<file path="config.mk">
export PLATFORM = asap7
export DESIGN_NAME = i2c_master_tx_flat
export DESIGN_NICKNAME = d
export VERILOG_FILES = /design/src/rtl/i2c_master_tx_if.sv /design/src/rtl/i2c_master_tx.sv /design/src/flat_wrapper.sv
export SDC_FILE = /design/constraint.sdc
export NUM_CORES = 1
export LEC_CHECK = 0
export BUFFER_PORTS_ARGS = -buffer_cell BUFx4_ASAP7_75t_R
export CAP_MARGIN = 20
export CELL_PAD_IN_SITES_DETAIL_PLACEMENT = 1
export CELL_PAD_IN_SITES_GLOBAL_PLACEMENT = 1
export CORE_UTILIZATION = 45
export CORNER = WC
export CTS_BUF_LIST = BUFx8_ASAP7_75t_R
export DETAILED_ROUTE_END_ITERATION = 6
export GPL_ROUTABILITY_DRIVEN = 0
export PLACE_DENSITY_LB_ADDON = 0.25
export SYNTH_ARGS = -nofsm -noshare
export SYNTH_HDL_FRONTEND = slang
export SYNTH_SLANG_ARGS = --single-unit
export TNS_END_PERCENT = 1
</file>
<file path="constraint.sdc">
# times in ps, capacitances in fF
create_clock -name clk -period 600 [get_ports clk]
set_input_delay 90 -clock clk [delete_from_list [all_inputs] [get_ports clk]]
set_output_delay 90 -clock clk [all_outputs]
set_load 10 [all_outputs]
</file>
<file path="src/rtl/i2c_master_tx_if.sv">
// Bus bundle for the I2C write engine: TX FIFO read side, SCL/SDA pins and status.
// master = engine view, slave = FIFO/pad/controller view.
interface i2c_master_tx_if #(parameter int data_size = 8);
    logic                 START;
    logic [6:0]           SLAVE_ADDR;
    logic                 READ_EMPTY;
    logic [data_size-1:0] APB_RX;
    logic                 R_ENA;
    logic                 SCL;
    logic                 SDA_OE;
    logic                 SDA_IN;
    logic                 BUSY;
    logic                 DONE;
    logic                 NACK_ERR;
    logic [7:0]           BYTE_CNT;

    modport master (
        input  START, SLAVE_ADDR, READ_EMPTY, APB_RX, SDA_IN,
        output R_ENA, SCL, SDA_OE, BUSY, DONE, NACK_ERR, BYTE_CNT
    );

    modport slave (
        output START, SLAVE_ADDR, READ_EMPTY, APB_RX, SDA_IN,
        input  R_ENA, SCL, SDA_OE, BUSY, DONE, NACK_ERR, BYTE_CNT
    );
endinterface

</file>
<file path="src/rtl/i2c_master_tx.sv">
// I2C write engine: pops TX FIFO bytes and sends START, addr+W, data bytes, STOP, checking each ACK.
// BUSY one cycle after START; bit = 4*CLK_DIV clk; pops only at an ACKed bit-end with FIFO non-empty.
module i2c_master_tx #(
    parameter int data_size = 8,
    parameter int CLK_DIV   = 4
) (
    input  logic            clk,
    input  logic            reset_n,
    i2c_master_tx_if.master bus
);
    localparam int DIV_W = (CLK_DIV > 1) ? $clog2(CLK_DIV) : 1;
    localparam int CNT_W = (data_size > 8) ? $clog2(data_size) : 3;
    localparam logic [DIV_W-1:0] DIV_LAST  = DIV_W'(CLK_DIV - 1);
    localparam logic [CNT_W-1:0] ADDR_LAST = CNT_W'(7);
    localparam logic [CNT_W-1:0] DATA_LAST = CNT_W'(data_size - 1);

    typedef enum logic [2:0] {
        IDLE, GEN_START, ADDR, ADDR_ACK, DATA, DATA_ACK, GEN_STOP
    } state_t;

    state_t               state, state_nx;
    logic [DIV_W-1:0]     div_cnt;
    logic [1:0]           q;
    logic [CNT_W-1:0]     bit_cnt;
    logic [data_size-1:0] shreg;
    logic                 nack_bit;
    logic                 done_r;
    logic                 nack_err;
    logic [7:0]           byte_cnt;

    logic tick, bit_end, accept, ack_phase, ack_sample, pop;
    logic scl_c, oe_c;

    assign tick       = (div_cnt == DIV_LAST);
    assign bit_end    = tick && (q == 2'd3);
    assign accept     = bus.START && (state == IDLE);
    assign ack_phase  = (state == ADDR_ACK) || (state == DATA_ACK);
    assign ack_sample = ack_phase && (q == 2'd2) && tick;
    // nack_bit was captured at the end of q2, so it is current by the bit-end cycle
    assign pop        = ack_phase && bit_end && !nack_bit && !bus.READ_EMPTY;

    always_comb begin
        state_nx = state;
        scl_c    = 1'b1;
        oe_c     = 1'b0;
        case (state)
            IDLE: begin
                if (bus.START) state_nx = GEN_START;
            end
            GEN_START: begin
                scl_c = (q != 2'd3);
                oe_c  = q[1];
                if (bit_end) state_nx = ADDR;
            end
            ADDR: begin
                scl_c = (q == 2'd1) || (q == 2'd2);
                oe_c  = !shreg[data_size-1];
                if (bit_end && bit_cnt == ADDR_LAST) state_nx = ADDR_ACK;
            end
            DATA: begin
                scl_c = (q == 2'd1) || (q == 2'd2);
                oe_c  = !shreg[data_size-1];
                if (bit_end && bit_cnt == DATA_LAST) state_nx = DATA_ACK;
            end
            ADDR_ACK, DATA_ACK: begin
                scl_c = (q == 2'd1) || (q == 2'd2);
                if (bit_end) begin
                    if (nack_bit || bus.READ_EMPTY) state_nx = GEN_STOP;
                    else                            state_nx = DATA;
                end
            end
            GEN_STOP: begin
                scl_c = (q != 2'd0);
                oe_c  = !q[1];
                if (bit_end) state_nx = IDLE;
            end
            default: state_nx = IDLE;
        endcase
    end

    always_ff @(posedge clk or negedge reset_n) begin
        if (!reset_n) begin
            state    <= IDLE;
            div_cnt  <= '0;
            q        <= 2'd0;
            bit_cnt  <= '0;
            shreg    <= '0;
            nack_bit <= 1'b0;
            done_r   <= 1'b0;
            nack_err <= 1'b0;
            byte_cnt <= 8'd0;
        end else begin
            state  <= state_nx;
            done_r <= (state == GEN_STOP) && bit_end;

            if (state == IDLE) begin
                div_cnt <= '0;
                q       <= 2'd0;
            end else if (tick) begin
                div_cnt <= '0;
                q       <= q + 2'd1;
            end else begin
                div_cnt <= div_cnt + 1'b1;
            end

            if (accept) begin
                shreg    <= data_size'({bus.SLAVE_ADDR, 1'b0}) << (data_size - 8);
                bit_cnt  <= '0;
                nack_err <= 1'b0;
                byte_cnt <= 8'd0;
            end else if (pop) begin
                shreg   <= bus.APB_RX;
                bit_cnt <= '0;
            end else if ((state == ADDR || state == DATA) && bit_end) begin
                shreg   <= {shreg[data_size-2:0], 1'b0};
                bit_cnt <= (state_nx == state) ? bit_cnt + 1'b1 : '0;
            end

            if (ack_sample) begin
                nack_bit <= bus.SDA_IN;
                if (bus.SDA_IN)              nack_err <= 1'b1;
                else if (state == DATA_ACK)  byte_cnt <= byte_cnt + 8'd1;
            end
        end
    end

    assign bus.SCL      = scl_c;
    assign bus.SDA_OE   = oe_c;
    assign bus.R_ENA    = pop;
    assign bus.BUSY     = (state != IDLE);
    assign bus.DONE     = done_r;
    assign bus.NACK_ERR = nack_err;
    assign bus.BYTE_CNT = byte_cnt;
endmodule

</file>
<file path="src/flat_wrapper.sv">
// flat-port wrapper written by rule: the top's interface ports become plain ports
module i2c_master_tx_flat 
#(
    parameter int data_size = 8,
    parameter int CLK_DIV   = 4
)
  (clk, reset_n, bus_START, bus_SLAVE_ADDR, bus_READ_EMPTY, bus_APB_RX, bus_SDA_IN, bus_R_ENA, bus_SCL, bus_SDA_OE, bus_BUSY, bus_DONE, bus_NACK_ERR, bus_BYTE_CNT);
  i2c_master_tx_if #(.data_size(data_size)) bus_i ();
  input  logic clk;
  input  logic reset_n;
  input wire logic [$bits(bus_i.START)-1:0] bus_START;
  input wire logic [$bits(bus_i.SLAVE_ADDR)-1:0] bus_SLAVE_ADDR;
  input wire logic [$bits(bus_i.READ_EMPTY)-1:0] bus_READ_EMPTY;
  input wire logic [$bits(bus_i.APB_RX)-1:0] bus_APB_RX;
  input wire logic [$bits(bus_i.SDA_IN)-1:0] bus_SDA_IN;
  output wire logic [$bits(bus_i.R_ENA)-1:0] bus_R_ENA;
  output wire logic [$bits(bus_i.SCL)-1:0] bus_SCL;
  output wire logic [$bits(bus_i.SDA_OE)-1:0] bus_SDA_OE;
  output wire logic [$bits(bus_i.BUSY)-1:0] bus_BUSY;
  output wire logic [$bits(bus_i.DONE)-1:0] bus_DONE;
  output wire logic [$bits(bus_i.NACK_ERR)-1:0] bus_NACK_ERR;
  output wire logic [$bits(bus_i.BYTE_CNT)-1:0] bus_BYTE_CNT;
  assign bus_i.START = bus_START;
  assign bus_i.SLAVE_ADDR = bus_SLAVE_ADDR;
  assign bus_i.READ_EMPTY = bus_READ_EMPTY;
  assign bus_i.APB_RX = bus_APB_RX;
  assign bus_i.SDA_IN = bus_SDA_IN;
  assign bus_R_ENA = bus_i.R_ENA;
  assign bus_SCL = bus_i.SCL;
  assign bus_SDA_OE = bus_i.SDA_OE;
  assign bus_BUSY = bus_i.BUSY;
  assign bus_DONE = bus_i.DONE;
  assign bus_NACK_ERR = bus_i.NACK_ERR;
  assign bus_BYTE_CNT = bus_i.BYTE_CNT;
  i2c_master_tx #(.data_size(data_size), .CLK_DIV(CLK_DIV)) u_core (.clk(clk), .reset_n(reset_n), .bus(bus_i));
endmodule
</file>
==> flow_metrics.py, run 1 <==
metrics = {
    "timing": {
        "finalWorstPathRequiredPeriod_ps": 575,
        "finalSetupViolCount": 0,
        "maxSlewViolCount": 0,
        "worst_pin_slew_ps": 195,
        "timing.fmax_ghz": 1.74,
        "finalHoldViolCount": 0,
        "fin_tns_setup_ps": 0,
        "skew_ps": 2.94,
        "rsz0062_at_grt": "no",
        "fin_crit_sh": 0.958,
        "relSlewSlack": 0.392,
    },
    "layout": {
        "multi_input_area_um2": 12.6,
        "design_area_um2": 33.1,
        "n_antenna_cell": 0,
        "fill_cells": 421,
        "syn_to_final_growth_pct": 26.8,
        "nNetsFinal": 280,
        "register_area_um2": 11.0,
        "drive_gt1_frac": 0.349,
    },
    "drt": {
        "drc_errors": 0,
        "wl_m2_um": 188,
        "wl_per_cell_um": 1.58,
        "wl_um": 499,
        "via_per_inst": 6.27,
        "wl_m4_um": 50,
        "drtIter0Drc": 26,
        "drtPass1Iterations": 2,
        "via_count": 1976,
        "m3WireLength_um": 240,
        "ant_nets": 0,
    },
    "clock_network": {
        "post_cts_resized": 0,
        "post-cts-setup-buffer-count": 0,
        "path_clk_slew_ps": 21,
        "holdBufCountCts": 0,
        "cts_num_sinks": 29,
        "cts_buffers": 5,
        "cts_buffer_depth": 2,
        "clock_latency_ps": 66,
        "htree_levels": 2,
        "cts_root_buf": "BUFx8",
        "cts_tree": "done",
    },
    "logic_synthesis": {
        "synth-seq-area-share": 0.421,
        "synthSimpleGateAreaFrac": 0.223,
        "ys_seq_elements": 29,
        "synth_fa_ha_area_frac": 0.00503,
        "synthArstFlopShare": 1.00,
        "synthCells": 195,
        "synth_comb_area_leader": "compound AO/OA/AOI/OAI gates",
        "synth_warnings": 1,
        "synth_ff_type": "DFFASRHQNx1",
        "syn_area_per_cell_um2": 0.134,
        "yosysUniqueCellTypes": 29,
        "synth_xor_area_frac": 0.0307,
        "syn_area_um2": 26.1,
        "synth_compound_area_frac": 0.223,
    },
    "grt": {
        "grt-busiest-layer": "M2",
        "use_m2": 0.160,
        "gr-total-overflow": 0,
        "grt_max_degree": 30,
        "use_m3": 0.140,
        "grt_use_m4": 0.0356,
        "grt_pass1_vias": 1920,
        "grt_pass1_wl_um": 849,
        "grt.total_usage": 0.0736,
    },
    "setup_path": {
        "critPathMaxStageDelay_ps": 119,
        "path_max_fanout": 8,
        "cp-end-kind": "output port",
        "crit_type": "reg -> out",
        "cp.arrival_ps": 485,
        "path_cells": "OR4x1, OR5x1, INVx2, BUFx4",
        "cp-start-kind": "flip-flop",
        "worst_r2r_path_depth": 6,
        "slowest_stage": "DFFASRHQNx1",
        "required_ps": 510,
    },
    "floorplanning": {
        "start_util": 0.474,
        "coreArea_um2": 55.1,
        "rows": 27,
        "die_h_um": 9.62,
        "die_x_um": 9.62,
        "io_pins": 34,
        "die_area_um2": 92.5,
    },
    "power_and_ir_drop": {
        "ir_drop_mv": 1.74,
        "p_leak_nw": 355,
        "p_per_area_mw_per_mm2": 7740,
    },
    "placement": {
        "port_buffers": 33,
        "placed_area_um2": 31.8,
        "dp.final_hpwl_um": 372,
    },
    "outcome": {
        "status": "complete, no violations",
    },
    "worst_hold_path": {
        "min_path_type": "in -> async",
    },
    "run": {
        "drv_cap": 0,
    },
}
-- critical path: cells and delay by family, from the launching register on --
family	cells	cell delay [ps]
buffers and inverters	2	111
AND/OR/NAND/NOR	2	186
flip-flops	1	119
-- final cells by class --
cell class	count	area share
Multi-Input combinational cell	122	0.381
Sequential cell	29	0.332
Timing Repair Buffer	41	0.120
Tap cell	54	0.0476
Inverter	32	0.0427
Tie cell	29	0.0383
Clock buffer	7	0.0370
Clock inverter	1	0.00176
-- layout by cell type (no fill, tap or decap) --
cell type,netlist,routed
AND2x2,6,6
AND3x1,11,11
AND4x1,1,1
AO21x1,15,15
AO22x1,2,2
AO32x2,0,1
AOI21x1,1,1
BUFx2,7,7
BUFx3,0,1
BUFx4,0,33
BUFx8,0,7
DFFASRHQNx1,29,29
INVx1,31,31
INVx2,1,2
MAJx2,1,1
NAND2x1,7,7
NOR2x1,13,13
OA211x2,12,12
OA21x2,4,4
OA22x2,2,2
OAI21x1,9,9
OAI22x1,6,6
OR2x2,8,8
OR3x1,8,8
OR4x1,5,5
OR4x2,2,2
OR5x1,3,3
TIEHIx1,1,29
XNOR2x2,4,4
XOR2x2,1,1
-- flip-flops by register name, indices dropped and copies added, names as in the netlist --
register,flops
u_core.bus.BYTE_CNT,8
u_core.q,2
u_core.shreg,8
u_core.nack_bit,1
u_core.bus.DONE,1
u_core.bus.NACK_ERR,1
u_core.div_cnt,2
u_core.bit_cnt,3
u_core.state,3
-- kinds of logic (layout without fill, tap and decap cells) --
family          Yosys count  in the layout
compound gates           52             52
xor+xnor                  5              5
fa+ha+maj                 1              1
buf+inv                  43             81
flops                    29             29
other cells               1             29
simple gates             64             64
-- metrics by stage --
step	setup slack [ps]	total power, mW	hold WS, ps	util	std cells
3_3_place_gp	99.7	0.208	81.8	0.578	307
4_1_cts	21.5	0.257	43.7	0.601	315
6_report	25.1	0.256	40.8	0.601	315
3_5_place_dp	91.6	0.210	82.9	0.578	307
2_1_floorplan	124	0.189	61.8	-	223
5_1_grt	10.7	0.266	44.6	0.601	315
-- path summary, 6_finish.rpt --
check / from / slack [ps] / endpoint
setup / recovery: u_core.q[0]$_DFFE_PN0P_ / 25 / bus_R_ENA
hold / removal: reset_n / 41 / u_core.bus.BYTE_CNT[2]$_DFF_PN0_
setup reg to reg: u_core.q[0]$_DFFE_PN0P_ / 91 / u_core.shreg[6]$_DFFE_PN0P_
hold reg to reg: u_core.shreg[5]$_DFFE_PN0P_ / 83 / u_core.shreg[5]$_DFFE_PN0P_
max in group asynchronous: reset_n / 527 / u_core.bus.DONE$_DFF_PN0_
min in group clk: bus_APB_RX[0] / 68 / u_core.shreg[0]$_DFFE_PN0P_
-- report_power, final --
group          switching (mW)  internal (mW)
Clock                  0.0163         0.0311
Sequential             0.0150         0.0616
Combinational          0.0684         0.0635
-- cells in the mapped netlist (all sizes together), types with 2 or more instances --
cell type	instances	area, µm²
AND3	11	0.962
OAI22	6	0.875
INV	32	1.41
AND2	6	0.525
AO21	15	1.31
OR5	3	0.350
NOR2	13	1.14
OA211	12	1.40
OA22	2	0.292
BUF	11	1.06
OR2	8	0.700
NAND2	7	0.612
DFFASRHQN	29	11.0
OA21	4	0.408
OR3	8	0.700
OAI21	9	1.05
AO22	2	0.262
OR4	7	0.744
XNOR2	4	0.642
-- per-layer routing --
layer  vias to the layer above  part of all wire
M3                         101              0.48
M7                           -                 0
M6                           0                 0
M4                          22              0.10
M5                           0             0.038
M2                        1091              0.38
M1                         762                 -
Power figures use the tool's default switching activity.
==> run 2, diff against run 1 <==
--- a/config.mk
+++ b/config.mk
@@ -14,7 +14,8 @@
 export CTS_BUF_LIST = BUFx8_ASAP7_75t_R
 export DETAILED_ROUTE_END_ITERATION = 6
 export GPL_ROUTABILITY_DRIVEN = 0
-export PLACE_DENSITY_LB_ADDON = 0.25
+export GPL_TIMING_DRIVEN = 0
+export PLACE_DENSITY = 0.86
 export SYNTH_ARGS = -nofsm -noshare
 export SYNTH_HDL_FRONTEND = slang
 export SYNTH_SLANG_ARGS = --single-unit
==> run 2 against run 1 <==
  * Global-route usage rose by 0.46 points
  * Hold slack improved by 3.3 ps
  * Clock-buffer cell count fell by 1
  * Flip-flop and latch count did not move
  * Sequential power barely moved
  * Clock power fell by 11%
  * Combinational power rose by 5%
  * Register-to-register slack improved by 15 ps
  * Clock skew fell by 0.32 ps
  * Worst setup slack got worse by 3.3 ps
  * Fmax fell by 0.56%
  * Critical path type unchanged
  * Critical endpoint unchanged
==> flow_metrics.py, run 2 (synthesized netlist as in run 1, its figures left out) <==
metrics = {
    "grt": {
        "grt_max_degree": 30,
        "grt_pass1_vias": 1950,
        "grt.total_usage": 0.0782,
        "grt_pass1_wl_um": 907,
        "gr-total-overflow": 0,
    },
    "drt": {
        "ant_nets": 0,
        "wl_m2_um": 213,
        "drtIter0Drc": 38,
        "via_count": 1995,
        "drtPass1Iterations": 4,
        "via_per_inst": 6.20,
        "drc_errors": 0,
        "wl_m4_um": 38,
        "m3WireLength_um": 269,
        "wl_um": 538,
        "wl_per_cell_um": 1.67,
    },
    "layout": {
        "final_cell_mix": "INVx1, BUFx4, DFFASRHQNx1, TIEHIx1, AO21x1",
        "multi_input_area_um2": 12.6,
        "syn_to_final_growth_pct": 29.3,
        "nNetsFinal": 288,
        "n_antenna_cell": 0,
        "post-route-util": 0.612,
        "register_area_um2": 11.0,
        "fill_cells": 425,
        "drive_gt1_frac": 0.358,
    },
    "floorplanning": {
        "die_x_um": 9.62,
        "start_util": 0.474,
        "die_area_um2": 92.5,
        "rows": 27,
        "die_h_um": 9.62,
        "io_pins": 34,
        "coreArea_um2": 55.1,
    },
    "setup_path": {
        "cp-start-kind": "flip-flop",
        "required_ps": 510,
        "cp.arrival_ps": 488,
        "path_max_fanout": 10,
        "crit_type": "reg -> out",
        "cp-end-kind": "output port",
    },
    "clock_network": {
        "cts_num_sinks": 29,
        "cts_root_buf": "BUFx8",
        "cts_buffer_depth": 2,
        "cts_buffers": 5,
        "htree_levels": 2,
        "holdBufCountCts": 0,
        "path_clk_slew_ps": 19,
        "clock_latency_ps": 65,
        "cts_tree": "done",
    },
    "timing": {
        "finalSetupViolCount": 0,
        "rsz0062_at_grt": "no",
        "finalHoldViolCount": 0,
        "maxSlewViolCount": 0,
        "skew_ps": 2.62,
        "finalWorstPathRequiredPeriod_ps": 578,
        "hold-worst-slack_ps": 44.0,
        "fin_crit_sh": 0.964,
        "relSlewSlack": 0.663,
        "fin_tns_setup_ps": 0,
        "timing.fmax_ghz": 1.73,
        "worst_pin_slew_ps": 108,
    },
    "placement": {
        "dp.final_hpwl_um": 397,
        "port_buffers": 33,
    },
    "power_and_ir_drop": {
        "ir_drop_mv": 1.64,
        "p_leak_nw": 370,
        "p_per_area_mw_per_mm2": 7650,
    },
    "outcome": {
        "status": "complete, no violations",
    },
    "run": {
        "drv_cap": 0,
    },
    "worst_hold_path": {
        "min_path_type": "in -> async",
    },
}
-- run 2: cell count changes in the layout (fill, tap and decap cells not counted) --
cell,before,now
BUFx4f,0,1
BUFx8,7,6
BUFx5,0,1
AO32x2,1,0
BUFx6f,0,3
BUFx3,1,0
BUFx2,7,12
AO32x1,0,1
BUFx4,33,32
INVx1,31,32
INVx2,2,1
-- run 2: layer usage --
metal / vias up / global-route usage / part of all wire
M7: - / 0 / 0
M6: 0 / 0 / 0
M5: 0 / 0.0214 / 0.032
M4: 18 / 0.0315 / 0.071
M3: 74 / 0.158 / 0.50
M2: 1126 / 0.170 / 0.40
M1: 777 / - / -
-- run 2: final cells by class --
class,count,area share
Tap cell,54,0.0467
Inverter,32,0.0419
Clock buffer,6,0.0311
Multi-Input combinational cell,122,0.373
Tie cell,29,0.0376
Clock inverter,1,0.00130
Buffer,11,0.0315
Sequential cell,29,0.326
Timing Repair Buffer,38,0.111
-- run 2: worst paths after layout --
| path | end | slack (ps) | depth (start not counted) | startpoint |
|---|---|---|---|---|
| worst max-delay path | bus_R_ENA | 22 | 7 | u_core.q[1]$_DFFE_PN0P_ |
| worst min-delay path | u_core.bus.BYTE_CNT[3]$_DFF_PN0_ | 44 | 1 | reset_n |
| worst max register to register | u_core.shreg[7]$_DFFE_PN0P_ | 105 | 8 | u_core.q[1]$_DFFE_PN0P_ |
| worst min register to register | u_core.shreg[6]$_DFFE_PN0P_ | 83 | 1 | u_core.shreg[6]$_DFFE_PN0P_ |
| max in group asynchronous | u_core.shreg[7]$_DFFE_PN0P_ | 527 | 1 | reset_n |
| min in group clk | u_core.shreg[0]$_DFFE_PN0P_ | 70 | 2 | bus_APB_RX[0] |
-- run 2: what timing repair did --
action                                  in CTS  in global routing
endpoints found under the setup margin       0                  1
setup buffers                                0                  5
hold endpoints to repair                     0                  0
resized for setup                            0                  1
-- run 2: metrics by stage --
step	setup slack [ps]	area (µm²)	total power [mW]	cells
after global placement	79.4	32.3	0.210	310
final	21.9	33.8	0.258	322
after global routing	10.2	33.8	0.268	322
after floorplan	124	27.3	0.189	223
after CTS	6.54	33.4	0.255	317
after detailed placement	80.8	32.3	0.212	310
-- run 2: worst max-delay path: stages (launching register included) --
cell and delay (ps):
DFFASRHQNx1 92, BUFx6f 41, OR4x1 57, BUFx6f 36, OR5x1 79, BUFx6f 38, INVx2 28, BUFx4f 48
-- run 2: where the power goes --
group	switching, mW	internal [mW]
logic	0.0708	0.0682
registers	0.0150	0.0616
clock network	0.0156	0.0267
total	0.101	0.157
